File: src/rtl/mac_accum_ctrl_pkg.sv
// Shared definitions for the MAC accumulator controller: default operand,
// partial-sum and beat-counter widths, the FSM state encoding, and the
// signed-overflow helper used by the datapath.
package mac_accum_ctrl_pkg;

  // Default widths, shared with the array and BIST logic.
  localparam int DEF_A_WIDTH   = 8;
  localparam int DEF_W_WIDTH   = 8;
  localparam int DEF_P_WIDTH   = 32;
  localparam int DEF_CNT_WIDTH = 16;

  // Controller state encoding.
  localparam logic [0:0] ST_ACC = 1'b0;
  localparam logic [0:0] ST_OUT = 1'b1;

  // Two's-complement add overflow: both operands share a sign and the
  // result sign differs from it.
  function automatic logic add_ovf(input logic a_sign,
                                   input logic b_sign,
                                   input logic r_sign);
    return (a_sign == b_sign) && (r_sign != a_sign);
  endfunction

endpackage

File: src/rtl/mac_accum_ctrl_mac_unit.sv
// Combinational multiply-accumulate: out_sum = in_a * in_w + in_p.
// The product is computed at full signed precision, sign-extended to the
// partial-sum width, and added with wrap-around. out_ovf flags a signed
// overflow of that add.
module mac_unit
  import mac_accum_ctrl_pkg::*;
#(
  parameter int A_WIDTH = DEF_A_WIDTH,
  parameter int W_WIDTH = DEF_W_WIDTH,
  parameter int P_WIDTH = DEF_P_WIDTH
) (
  input  logic [A_WIDTH-1:0] in_a,
  input  logic [W_WIDTH-1:0] in_w,
  input  logic [P_WIDTH-1:0] in_p,
  output logic [P_WIDTH-1:0] out_sum,
  output logic               out_ovf
);

  localparam int M_WIDTH = A_WIDTH + W_WIDTH;

  logic signed [M_WIDTH-1:0] w_a_ext;
  logic signed [M_WIDTH-1:0] w_w_ext;
  logic signed [M_WIDTH-1:0] w_prod;
  logic        [P_WIDTH-1:0] w_prod_ext;
  logic        [P_WIDTH-1:0] w_sum;

  // Full-precision signed product, sign-extended, then a wrapping add.
  always_comb begin
    w_a_ext    = M_WIDTH'($signed(in_a));
    w_w_ext    = M_WIDTH'($signed(in_w));
    w_prod     = w_a_ext * w_w_ext;
    w_prod_ext = P_WIDTH'(w_prod);
    w_sum      = w_prod_ext + in_p;
  end

  // Drive results and detect signed overflow of the accumulate step.
  always_comb begin
    out_sum = w_sum;
    out_ovf = add_ovf(w_prod_ext[P_WIDTH-1], in_p[P_WIDTH-1], w_sum[P_WIDTH-1]);
  end

endmodule

File: src/rtl/mac_accum_ctrl.sv
// Dot-product accumulator controller. Accepts (activation, weight) beats in
// the ACC state, accumulates their products through a single mac_unit, and
// on the last beat presents the result in the OUT state until the consumer
// takes it. in_ready / out_valid are registered copies of the state so no
// combinational path exists from in_valid or out_ready.
module mac_accum_ctrl
  import mac_accum_ctrl_pkg::*;
#(
  parameter int A_WIDTH   = DEF_A_WIDTH,
  parameter int W_WIDTH   = DEF_W_WIDTH,
  parameter int P_WIDTH   = DEF_P_WIDTH,
  parameter int CNT_WIDTH = DEF_CNT_WIDTH
) (
  input  logic                 clk,
  input  logic                 rst,
  input  logic                 clear,
  input  logic                 in_valid,
  output logic                 in_ready,
  input  logic [A_WIDTH-1:0]   in_a,
  input  logic [W_WIDTH-1:0]   in_w,
  input  logic                 in_last,
  output logic                 out_valid,
  input  logic                 out_ready,
  output logic [P_WIDTH-1:0]   out_sum,
  output logic [CNT_WIDTH-1:0] out_count,
  output logic                 out_ovf
);

  logic [0:0]           r_state;
  logic [P_WIDTH-1:0]   r_acc;
  logic [CNT_WIDTH-1:0] r_count;
  logic                 r_ovf;
  logic                 r_in_ready;
  logic                 r_out_valid;

  logic [0:0]           w_state_nxt;
  logic [P_WIDTH-1:0]   w_acc_nxt;
  logic [CNT_WIDTH-1:0] w_count_nxt;
  logic                 w_ovf_nxt;
  logic [CNT_WIDTH-1:0] w_count_inc;
  logic [P_WIDTH-1:0]   w_mac_sum;
  logic                 w_mac_ovf;
  logic                 w_accept;
  logic                 w_consume;

  mac_unit #(
    .A_WIDTH (A_WIDTH),
    .W_WIDTH (W_WIDTH),
    .P_WIDTH (P_WIDTH)
  ) u_mac (
    .in_a    (in_a),
    .in_w    (in_w),
    .in_p    (r_acc),
    .out_sum (w_mac_sum),
    .out_ovf (w_mac_ovf)
  );

  // Handshake qualifiers and saturating beat-count increment.
  always_comb begin
    w_accept  = in_valid & r_in_ready;
    w_consume = out_ready & r_out_valid;
    if (r_count == {CNT_WIDTH{1'b1}}) begin
      w_count_inc = r_count;
    end else begin
      w_count_inc = r_count + CNT_WIDTH'(1);
    end
  end

  // Next-state logic: clear overrides everything, then beat accept in ACC
  // or result consumption in OUT.
  always_comb begin
    w_state_nxt = r_state;
    w_acc_nxt   = r_acc;
    w_count_nxt = r_count;
    w_ovf_nxt   = r_ovf;
    if (clear) begin
      w_state_nxt = ST_ACC;
      w_acc_nxt   = {P_WIDTH{1'b0}};
      w_count_nxt = {CNT_WIDTH{1'b0}};
      w_ovf_nxt   = 1'b0;
    end else begin
      case (r_state)
        ST_ACC: begin
          if (w_accept) begin
            w_acc_nxt   = w_mac_sum;
            w_count_nxt = w_count_inc;
            w_ovf_nxt   = r_ovf | w_mac_ovf;
            if (in_last) begin
              w_state_nxt = ST_OUT;
            end else begin
              w_state_nxt = ST_ACC;
            end
          end else begin
            w_state_nxt = ST_ACC;
          end
        end
        ST_OUT: begin
          if (w_consume) begin
            w_state_nxt = ST_ACC;
            w_acc_nxt   = {P_WIDTH{1'b0}};
            w_count_nxt = {CNT_WIDTH{1'b0}};
            w_ovf_nxt   = 1'b0;
          end else begin
            w_state_nxt = ST_OUT;
          end
        end
        default: begin
          w_state_nxt = ST_ACC;
          w_acc_nxt   = {P_WIDTH{1'b0}};
          w_count_nxt = {CNT_WIDTH{1'b0}};
          w_ovf_nxt   = 1'b0;
        end
      endcase
    end
  end

  // State and datapath registers; handshake flags track the next state so
  // in_ready stays low throughout reset and rises one cycle after release.
  always_ff @(posedge clk) begin
    if (rst) begin
      r_state     <= ST_ACC;
      r_acc       <= {P_WIDTH{1'b0}};
      r_count     <= {CNT_WIDTH{1'b0}};
      r_ovf       <= 1'b0;
      r_in_ready  <= 1'b0;
      r_out_valid <= 1'b0;
    end else begin
      r_state     <= w_state_nxt;
      r_acc       <= w_acc_nxt;
      r_count     <= w_count_nxt;
      r_ovf       <= w_ovf_nxt;
      r_in_ready  <= (w_state_nxt == ST_ACC);
      r_out_valid <= (w_state_nxt == ST_OUT);
    end
  end

  // Outputs come straight from registers.
  always_comb begin
    in_ready  = r_in_ready;
    out_valid = r_out_valid;
    out_sum   = r_acc;
    out_count = r_count;
    out_ovf   = r_ovf;
  end

endmodule

File: config.mk
export PLATFORM = asap7
export DESIGN_NAME = mac_accum_ctrl
export DESIGN_NICKNAME = d
export VERILOG_FILES = /design/src/rtl/mac_accum_ctrl_pkg.sv /design/src/rtl/mac_accum_ctrl_mac_unit.sv /design/src/rtl/mac_accum_ctrl.sv
export SDC_FILE = /design/constraint.sdc
export NUM_CORES = 1
export LEC_CHECK = 0
export ABC_AREA = 1
export BUFFER_PORTS_ARGS = -buffer_cell BUFx3_ASAP7_75t_R
export CAP_MARGIN = 0
export CORE_MARGIN = 1.2
export CORE_UTILIZATION = 35
export CORNER = WC
export DETAILED_ROUTE_END_ITERATION = 8
export PLACE_DENSITY = 0.54
export SETUP_SLACK_MARGIN = 15.0
export SYNTH_ARGS = -nofsm -noshare
export SYNTH_HDL_FRONTEND = slang
export SYNTH_HIERARCHICAL = 1
export SYNTH_MINIMUM_KEEP_SIZE = 0
export SYNTH_SLANG_ARGS = --single-unit
File: constraint.sdc
# times in ps, capacitances in fF
create_clock -name clk -period 1287 [get_ports clk]
set_input_delay 128.7 -clock clk [delete_from_list [all_inputs] [get_ports clk]]
set_output_delay 128.7 -clock clk [all_outputs]
set_load 3 [all_outputs]
==> flow_metrics.py, run 1 <==
metrics = {
    "run_status": {
        "status": "completed",
    },
    "worst_setup_path": {
        "critPathMaxStageDelay_ps": 107,
        "path_delay_family": "compound AO/OA/AOI/OAI gates",
        "path_class": "in2reg",
        "r2r_slack_ps": 324,
        "r2r_cells": 28,
        "crit_top_cell": "XOR2x2",
        "path_max_fanout": 7,
        "reg2reg_from": "out_sum[0]",
        "worst-path-buf-inv": 5,
        "required_ps": 1354,
        "regToRegEndpoint": "out_sum[24]",
        "cp_slowest_cell": "FAx1",
        "worstPathArrival_ps": 1275,
        "worst-path-stages": 30,
        "cp-start-kind": "primary input",
        "cp-end-kind": "flop",
    },
    "power_and_ir_drop": {
        "switchingPower_uw": 220,
        "irDropWorstVdd_mv": 1.45,
        "internal_power_uw": 271,
        "powerDensity_mw_per_mm2": 3670,
        "pwr-share-seq": 0.086,
        "p_sw_frac": 0.447,
        "clkPwrFrac": 0.051,
        "power_uw": 492,
        "p_leak_nw": 1630,
        "combPwrFrac": 0.863,
    },
    "clock_network": {
        "cts_setup_buffers": 0,
        "cts_root_buf": "BUFx4",
        "ctsHoldBuffers": 0,
        "cts_tree": "built",
        "clock_path_buffers": 2,
        "clk_pin_slew_ps": 47,
        "cts_made_buffers": 5,
        "cts.sinks": 51,
        "htreeDepth": 2,
        "clock_latency_ps": 89,
    },
    "detailed_routing": {
        "final_antenna_net_count": 0,
        "drc": 0,
        "drtIter0Drc": 133,
        "dr.pass1.iters": 2,
        "wire_per_inst_um": 1.59,
        "drt-total-wl_um": 2170,
        "via_per_inst": 5.93,
        "via_count": 8104,
    },
    "placed_design": {
        "post-dp-hpwl_um": 1890,
        "port_buffers": 72,
        "place.gp.congestion": 0.535,
    },
    "timing": {
        "hold_viol_final": 0,
        "finClkSkew_ps": 6.22,
        "period_needed_ps": 1208,
        "drv_slew": 0,
        "timing.fmax_mhz": 828,
        "finalSetupViolCount": 0,
        "maxSlewHeadroom": 0.345,
        "rsz0062_at_grt": "no",
        "tightestPinTransition_ps": 210,
        "fin_crit_sh": 0.938,
    },
    "cells_and_area": {
        "drive_gt1_frac": 0.379,
        "syn2layout_area_growth_pct": 18.3,
        "utilization": 0.419,
        "antennaDiodeCount": 0,
        "layout_commonest_cell": "INVx1",
        "final_cell_mix": "INVx1, BUFx2, NAND2x1",
        "final_nets": 1304,
    },
    "die": {
        "io_pins": 73,
        "start_util": 0.354,
        "die-height_um": 20.4,
        "placementRows": 66,
        "die_area_um2": 416,
        "core-area_um2": 319,
        "die_w_um": 20.4,
    },
    "global_routing": {
        "grt_pass1_vias": 8010,
        "grt_use_total": 0.0658,
        "grt_max_degree": 38,
        "overflow": 0,
        "grt_pass1_wl_um": 3670,
    },
    "hold_path": {
        "whs_path_depth": 2,
        "min_from": "rst",
        "hold_class": "in2reg",
        "whs_endpoint": "in_ready",
    },
    "logic_synthesis": {
        "avgSynthCellArea_um2": 0.110,
        "synth_warnings": 33,
        "syn_inst": 1033,
        "syn_nets": 1103,
        "yosysSeqAreaShare": 0.131,
        "synth_cell_types": 36,
        "synth_seq_cells": 51,
        "synth_area_um2": 113,
    },
    "job": {
        "timing.max_cap.violations": 0,
    },
}
-- registers in the layout, summed over array words and instances (netlist names) --
register and cells:
out_ovf 1, in_ready 1, out_valid 1, out_sum 32
out_count 16
-- timing repair --
item / 4_1_cts / 5_1_grt
endpoints found under the setup margin: 0 / 3
endpoints found under the hold margin: 0 / 0
gates resized for setup: 0 / 0
-- power groups by stage --
stage	combinational, mW	sequential [mW]	clock, mW
final	0.425	0.0425	0.0251
after global routing	0.449	0.0426	0.0267
after CTS	0.429	0.0425	0.0258
after detailed placement	0.428	0.0441	0
after global placement	0.427	0.0442	0
after floorplan	0.339	0.0441	0
-- synth_stat cells --
cell	number	area share
AND2x2	98	0.076
AND2x4	2	0.0026
AND3x1	13	0.010
AND4x1	1	0.00090
AO21x1	47	0.036
AO221x1	1	0.0013
AO22x1	32	0.037
AO32x1	2	0.0021
AOI211x1	4	0.0062
AOI21x1	63	0.065
BUFx12f	2	0.0046
BUFx2	19	0.012
BUFx3	3	0.0023
BUFx4f	1	0.0010
BUFx6f	8	0.010
DFFHQNx1	51	0.13
FAx1	48	0.087
INVx1	201	0.078
INVx2	6	0.0031
INVx3	3	0.0019
INVx4	1	0.00077
INVx6	1	0.0010
MAJx2	5	0.0058
NAND2x1	113	0.087
NAND2x2	5	0.0064
NAND3x1	26	0.037
NOR2x1	95	0.073
NOR2x2	8	0.010
NOR3x1	5	0.0071
OA21x2	14	0.013
OAI21x1	65	0.067
OR2x2	3	0.0023
OR3x1	4	0.0031
XNOR2x1	1	0.0015
XNOR2x2	7	0.0099
XOR2x2	75	0.11
-- how the worst max path moves through the flow --
stage | endpoint | from | slack (ps)
2_1_floorplan | out_sum[26] | in_w[5] | -11
4_1_cts | out_sum[23] | in_w[4] | 76
5_1_grt | out_sum[28] | in_w[7] | 17
3_5_place_dp | out_sum[31] | in_w[7] | -27
6_report | out_sum[23] | in_w[4] | 79
3_3_place_gp | out_sum[28] | in_w[7] | -26
-- layer usage --
metal | vias up | wire, um | global-route usage
M5 | 0 | 39 | 0.00990
M6 | 0 | 0 | 0
M2 | 4409 | 892 | 0.147
M3 | 177 | 1140 | 0.146
M1 | 3482 | - | -
M7 | - | 0 | 0
M4 | 36 | 98 | 0.0117
-- worst register-to-register path: cells and delay by family (launching register included) --
kind                     cells  stage delay [ps]
flip-flops                   1               81
buffers and inverters        9              219
AO/OA/AOI/OAI               10              298
AND/OR/NAND/NOR              3               89
adder cells (fa/ha/maj)      5              208
XOR/XNOR                     1               50
-- cells by family (layout without fill, tap and decap cells) --
kind of cell | Yosys count | in the layout | synth area share
compound gates | 228 | 228 | 0.227
flops | 51 | 51 | 0.131
simple gates | 373 | 373 | 0.316
buf+inv | 245 | 446 | 0.115
fa+ha+maj | 53 | 53 | 0.0923
xor+xnor | 83 | 83 | 0.118
-- layout make-up --
class                      instances  area (um^2)
fill                            1751          186
multi-input combinational        737         86.0
timing repair buffer             227         18.6
sequential                        51         14.9
inverter                         212         9.59
tap                              132         3.85
clock buffer                       6        0.948
clock inverter                     1       0.0729
-- per-stage QoR --
stage               hold slack [ps]  instance area (um^2)  worst slack [ps]  instances  setup TNS (ps)
floorplan                       111                   115             -10.7       1033           -23.6
global placement                117                   133             -25.9       1359            -195
detailed placement              118                   133             -27.5       1359            -225
CTS                            44.2                   134              75.6       1366               0
global route                   43.4                   134              16.6       1366               0
finish                         48.6                   134              79.5       1366               0
Power figures use the tool's default switching activity.
==> inputs of run 2 (changes only) <==
Settings changed: CORE_UTILIZATION 35 to 56, PLACE_DENSITY 0.54 to 0.79.
==> run 2 against run 1 <==
Cell count decreased by 4.6%; utilization increased by 24 points; power decreased by 2.5%; sequential share of layout area increased by 0.30 points; hold slack improved by 5.7 ps; die area decreased by 34%; sequential power about the same; fmax decreased by 0.97%; sequential cell count unchanged; non-clock buffer count decreased by 36; worst setup slack got worse by 12 ps; global-route usage increased by 2.4 points.
==> flow_metrics.py, run 2 (synthesis gave the netlist of run 1 again) <==
metrics = {
    "run_status": {
        "status": "completed",
    },
    "hold_path": {
        "whs_path_depth": 2,
        "hold_class": "in2reg",
    },
    "die": {
        "io_pins": 73,
        "placementRows": 52,
        "core-area_um2": 199,
        "die-height_um": 16.6,
        "die_w_um": 16.6,
        "start_util": 0.570,
        "die_area_um2": 276,
    },
    "job": {
        "timing.max_cap.violations": 0,
    },
    "detailed_routing": {
        "via_count": 8170,
        "dr.pass1.iters": 3,
        "wire_per_inst_um": 1.53,
        "final_antenna_net_count": 0,
        "drc": 0,
        "drtIter0Drc": 146,
        "drt-total-wl_um": 2000,
        "via_per_inst": 6.27,
    },
    "worst_setup_path": {
        "cp-start-kind": "primary input",
        "r2r_cells": 28,
        "cp_slowest_cell": "FAx1",
        "path_class": "in2reg",
        "crit_top_cell": "FAx1",
        "required_ps": 1354,
        "worstPathArrival_ps": 1287,
        "cp-end-kind": "flop",
        "path_max_fanout": 7,
        "critPathMaxStageDelay_ps": 108,
    },
    "global_routing": {
        "grt_use_total": 0.0894,
        "grt_max_degree": 38,
        "grtUsagem3": 0.208,
        "overflow": 0,
        "grt_util_m2": 0.192,
        "top_usage_layer": "M3",
        "grt_pass1_vias": 7900,
        "global_route.usage.m4": 0.0122,
        "grt_pass1_wl_um": 3420,
    },
    "timing": {
        "period_needed_ps": 1219,
        "tightestPinTransition_ps": 203,
        "drv_slew": 0,
        "fin_crit_sh": 0.947,
        "maxSlewHeadroom": 0.365,
        "hold_viol_final": 0,
        "finClkSkew_ps": 7.80,
        "finalSetupViolCount": 0,
        "timing.hold.ws_ps": 54.3,
        "rsz0062_at_grt": "no",
        "timing.fmax_mhz": 820,
    },
    "clock_network": {
        "ctsHoldBuffers": 0,
        "cts_made_buffers": 5,
        "cts_setup_buffers": 0,
        "cts_tree": "built",
        "clock_latency_ps": 88,
        "htreeDepth": 2,
        "cts_resized": 0,
        "cts.sinks": 51,
        "cts_root_buf": "BUFx4",
        "clk_pin_slew_ps": 46,
        "clock_path_buffers": 2,
    },
    "placed_design": {
        "place.gp.congestion": 0.565,
        "placed_cells": 1295,
        "place_area_um2": 129,
        "port_buffers": 72,
        "post-dp-hpwl_um": 1750,
    },
    "power_and_ir_drop": {
        "irDropWorstVdd_mv": 1.47,
        "p_leak_nw": 1590,
        "powerDensity_mw_per_mm2": 3680,
    },
    "cells_and_area": {
        "syn2layout_area_growth_pct": 15.2,
        "fillers": 1059,
        "multi_input_area_um2": 86.0,
        "largest_reg_flops": 32,
        "antennaDiodeCount": 0,
        "final_nets": 1268,
        "final_cell_mix": "INVx1, NAND2x1, BUFx2",
        "design_area_um2": 130,
        "drive_gt1_frac": 0.361,
        "layout_commonest_cell": "INVx1",
        "final_cells": 1303,
        "seq_area_um2": 14.9,
    },
}
run 2: cell count changes in the layout (fill, tap and decap cells not counted):
| cell | delta |
|---|---|
| BUFx2 | -30 |
| INVx3 | -1 |
| BUFx6f | -3 |
| BUFx3 | -3 |
| INVx5 | +1 |
| BUFx4f | +1 |
run 2: worst max-delay path: cells and delay by family:
kind / cells / cell delay [ps]
AO/OA/AOI/OAI: 9 / 311
AND/OR/NAND/NOR: 8 / 247
adder cells (fa/ha/maj): 5 / 350
buffers and inverters: 6 / 197
XOR/XNOR: 1 / 49
run 2: path summary, 6_finish.rpt:
check,from,to,slack (ps)
max,in_w[4],out_sum[23],68
min,rst,in_ready,54
max reg2reg,out_sum[0],out_sum[24],310
min reg2reg,out_count[10],out_count[10],115
run 2: through the flow:
step                      total power, mW  setup WS (ps)   util  TNS [ps]
final                               0.480           67.6  0.656         0
after floorplan                     0.383          -10.7      -     -23.6
after CTS                           0.482           58.7  0.656         0
after detailed placement            0.456          -38.9  0.651      -317
after global routing                0.501           15.1  0.656         0
after global placement              0.452          -13.0  0.651     -41.8
run 2: metal layers:
metal,wire (um),up-vias
M4,113,50
M5,40,2
M3,1100,291
M6,0,0
M2,740,4415
M1,-,3412
M7,0,-
run 2: layout make-up:
| cell class | instances | area share |
|---|---|---|
| multi-input cells | 737 | 0.660 |
| clock inverters | 1 | 0.000783 |
| repair buffers | 191 | 0.121 |
| well taps | 104 | 0.0233 |
| flip-flops and latches | 51 | 0.114 |
| clock buffers | 7 | 0.00816 |
| inverters | 212 | 0.0736 |
run 2: where the power goes:
group	internal (mW)	switching, mW
Combinational	0.206	0.204
Sequential	0.0415	0.000846
Clock	0.0132	0.0132
==> inputs of run 3 (changes only) <==
Settings changed: CORE_UTILIZATION 56 to 50, PLACE_DENSITY 0.79 to 0.72.
==> run 3 against run 2 <==
Clock skew decreased by 1.2 ps; critical endpoint unchanged; clock-buffer cell count decreased by 2; combinational power about the same.
==> flow_metrics.py, run 3 (synthesis gave the netlist of run 1 again) <==
metrics = {
    "run_status": {
        "status": "completed",
    },
    "clock_network": {
        "clk_pin_slew_ps": 48,
        "cts_setup_buffers": 0,
        "cts_root_buf": "BUFx4",
        "htreeDepth": 2,
        "cts_resized": 0,
        "cts.sinks": 51,
        "cts_made_buffers": 5,
        "clock_path_buffers": 2,
        "ctsHoldBuffers": 0,
        "clock_latency_ps": 88,
        "cts_tree": "built",
    },
    "timing": {
        "tightestPinTransition_ps": 203,
        "finalSetupViolCount": 0,
        "drv_slew": 0,
        "timing.fmax_mhz": 824,
        "rsz0062_at_grt": "no",
        "fin_crit_sh": 0.943,
        "maxSlewHeadroom": 0.366,
        "hold_viol_final": 0,
        "finClkSkew_ps": 6.58,
        "worst_slack_ps": 73.4,
        "period_needed_ps": 1214,
    },
    "hold_path": {
        "hold_class": "in2reg",
    },
    "worst_setup_path": {
        "cp-start-kind": "primary input",
        "crit_top_cell": "FAx1",
        "path_max_fanout": 5,
        "cp_slowest_cell": "FAx1",
        "path_class": "in2reg",
        "worstPathArrival_ps": 1280,
        "cp-end-kind": "flop",
        "required_ps": 1353,
        "critPathMaxStageDelay_ps": 108,
    },
    "detailed_routing": {
        "drtIter0Drc": 95,
        "via_per_inst": 6.13,
        "via_count": 8043,
        "drc": 0,
        "wire_per_inst_um": 1.53,
        "final_antenna_net_count": 0,
        "dr.pass1.iters": 4,
        "drt-total-wl_um": 2010,
    },
    "job": {
        "timing.max_cap.violations": 0,
    },
    "power_and_ir_drop": {
        "powerDensity_mw_per_mm2": 3610,
        "p_leak_nw": 1580,
        "irDropWorstVdd_mv": 1.52,
        "power_uw": 471,
    },
    "cells_and_area": {
        "drive_gt1_frac": 0.363,
        "final_nets": 1272,
        "antennaDiodeCount": 0,
        "largest_reg_flops": 32,
        "syn2layout_area_growth_pct": 15.3,
        "layout_commonest_cell": "INVx1",
        "final_cell_mix": "INVx1, NAND2x1, BUFx2",
    },
    "die": {
        "die_w_um": 17.4,
        "die_area_um2": 304,
        "placementRows": 55,
        "start_util": 0.510,
        "core-area_um2": 222,
        "io_pins": 73,
        "die-height_um": 17.4,
    },
    "global_routing": {
        "grt_use_total": 0.0834,
        "grt_pass1_wl_um": 3470,
        "grt_pass1_vias": 7877,
        "grt_max_degree": 38,
        "overflow": 0,
    },
    "placed_design": {
        "pre_cts_ws_ps": -25.2,
        "post-dp-hpwl_um": 1750,
        "port_buffers": 72,
        "place.gp.congestion": 0.556,
    },
}
## run 3: cell types whose count changed in the layout (fill, tap and decap cells not counted), sizes merged
cell and delta:
INV +2, BUF +2
## run 3: power by group
part	total (mW)	leakage, nW	switching (mW)	internal [mW]
Combinational	0.408	1430	0.203	0.204
Sequential	0.0425	130	0.000823	0.0415
Clock	0.0203	13.2	0.0136	0.00674
Total	0.471	1580	0.217	0.253
## run 3: routing by layer
| layer | vias up | global-route usage | share of wire | wire length, um |
|---|---|---|---|---|
| M7 | - | 0 | 0 | 0 |
| M6 | 0 | 0 | 0 | 0 |
| M5 | 0 | 0.0114 | 0.016 | 32 |
| M4 | 37 | 0.0125 | 0.050 | 101 |
| M3 | 207 | 0.189 | 0.55 | 1100 |
| M2 | 4378 | 0.186 | 0.38 | 773 |
| M1 | 3421 | - | - | - |
## run 3: final timing paths
check | start | end | slack [ps] | cells after the start
setup / recovery | in_w[3] | out_sum[23] | 73 | 30
hold / removal | rst | in_ready | 49 | 2
setup reg to reg | out_sum[0] | out_sum[24] | 317 | 28
hold reg to reg | out_count[10] | out_count[10] | 116 | 3
## run 3: critical path, delay by kind of cell
| kind | cells | cell delay (ps) |
|---|---|---|
| xor+xnor | 2 | 106 |
| fa+ha+maj | 5 | 309 |
| buf+inv | 6 | 187 |
| compound gates | 9 | 307 |
| simple gates | 8 | 238 |
## run 3: final cells by class
cell class / count / area [um^2]
Clock buffer: 5 / 0.510
Clock inverter: 3 / 0.292
Fill cell: 1296 / 91.6
Inverter: 212 / 9.59
Multi-Input combinational cell: 737 / 86.0
Sequential cell: 51 / 14.9
Tap cell: 110 / 3.21
Timing Repair Buffer: 195 / 16.0
## run 3: per-stage QoR
stage	setup TNS (ps)	util	cells	hold WS, ps	instance area [um^2]
after global placement	-50.3	0.584	1304	117	130
after floorplan	-23.6	-	1033	111	115
after CTS	0	0.587	1312	46.6	130
final	0	0.588	1313	48.6	131
after detailed placement	-216	0.584	1304	117	130
after global routing	0	0.588	1313	45.2	131
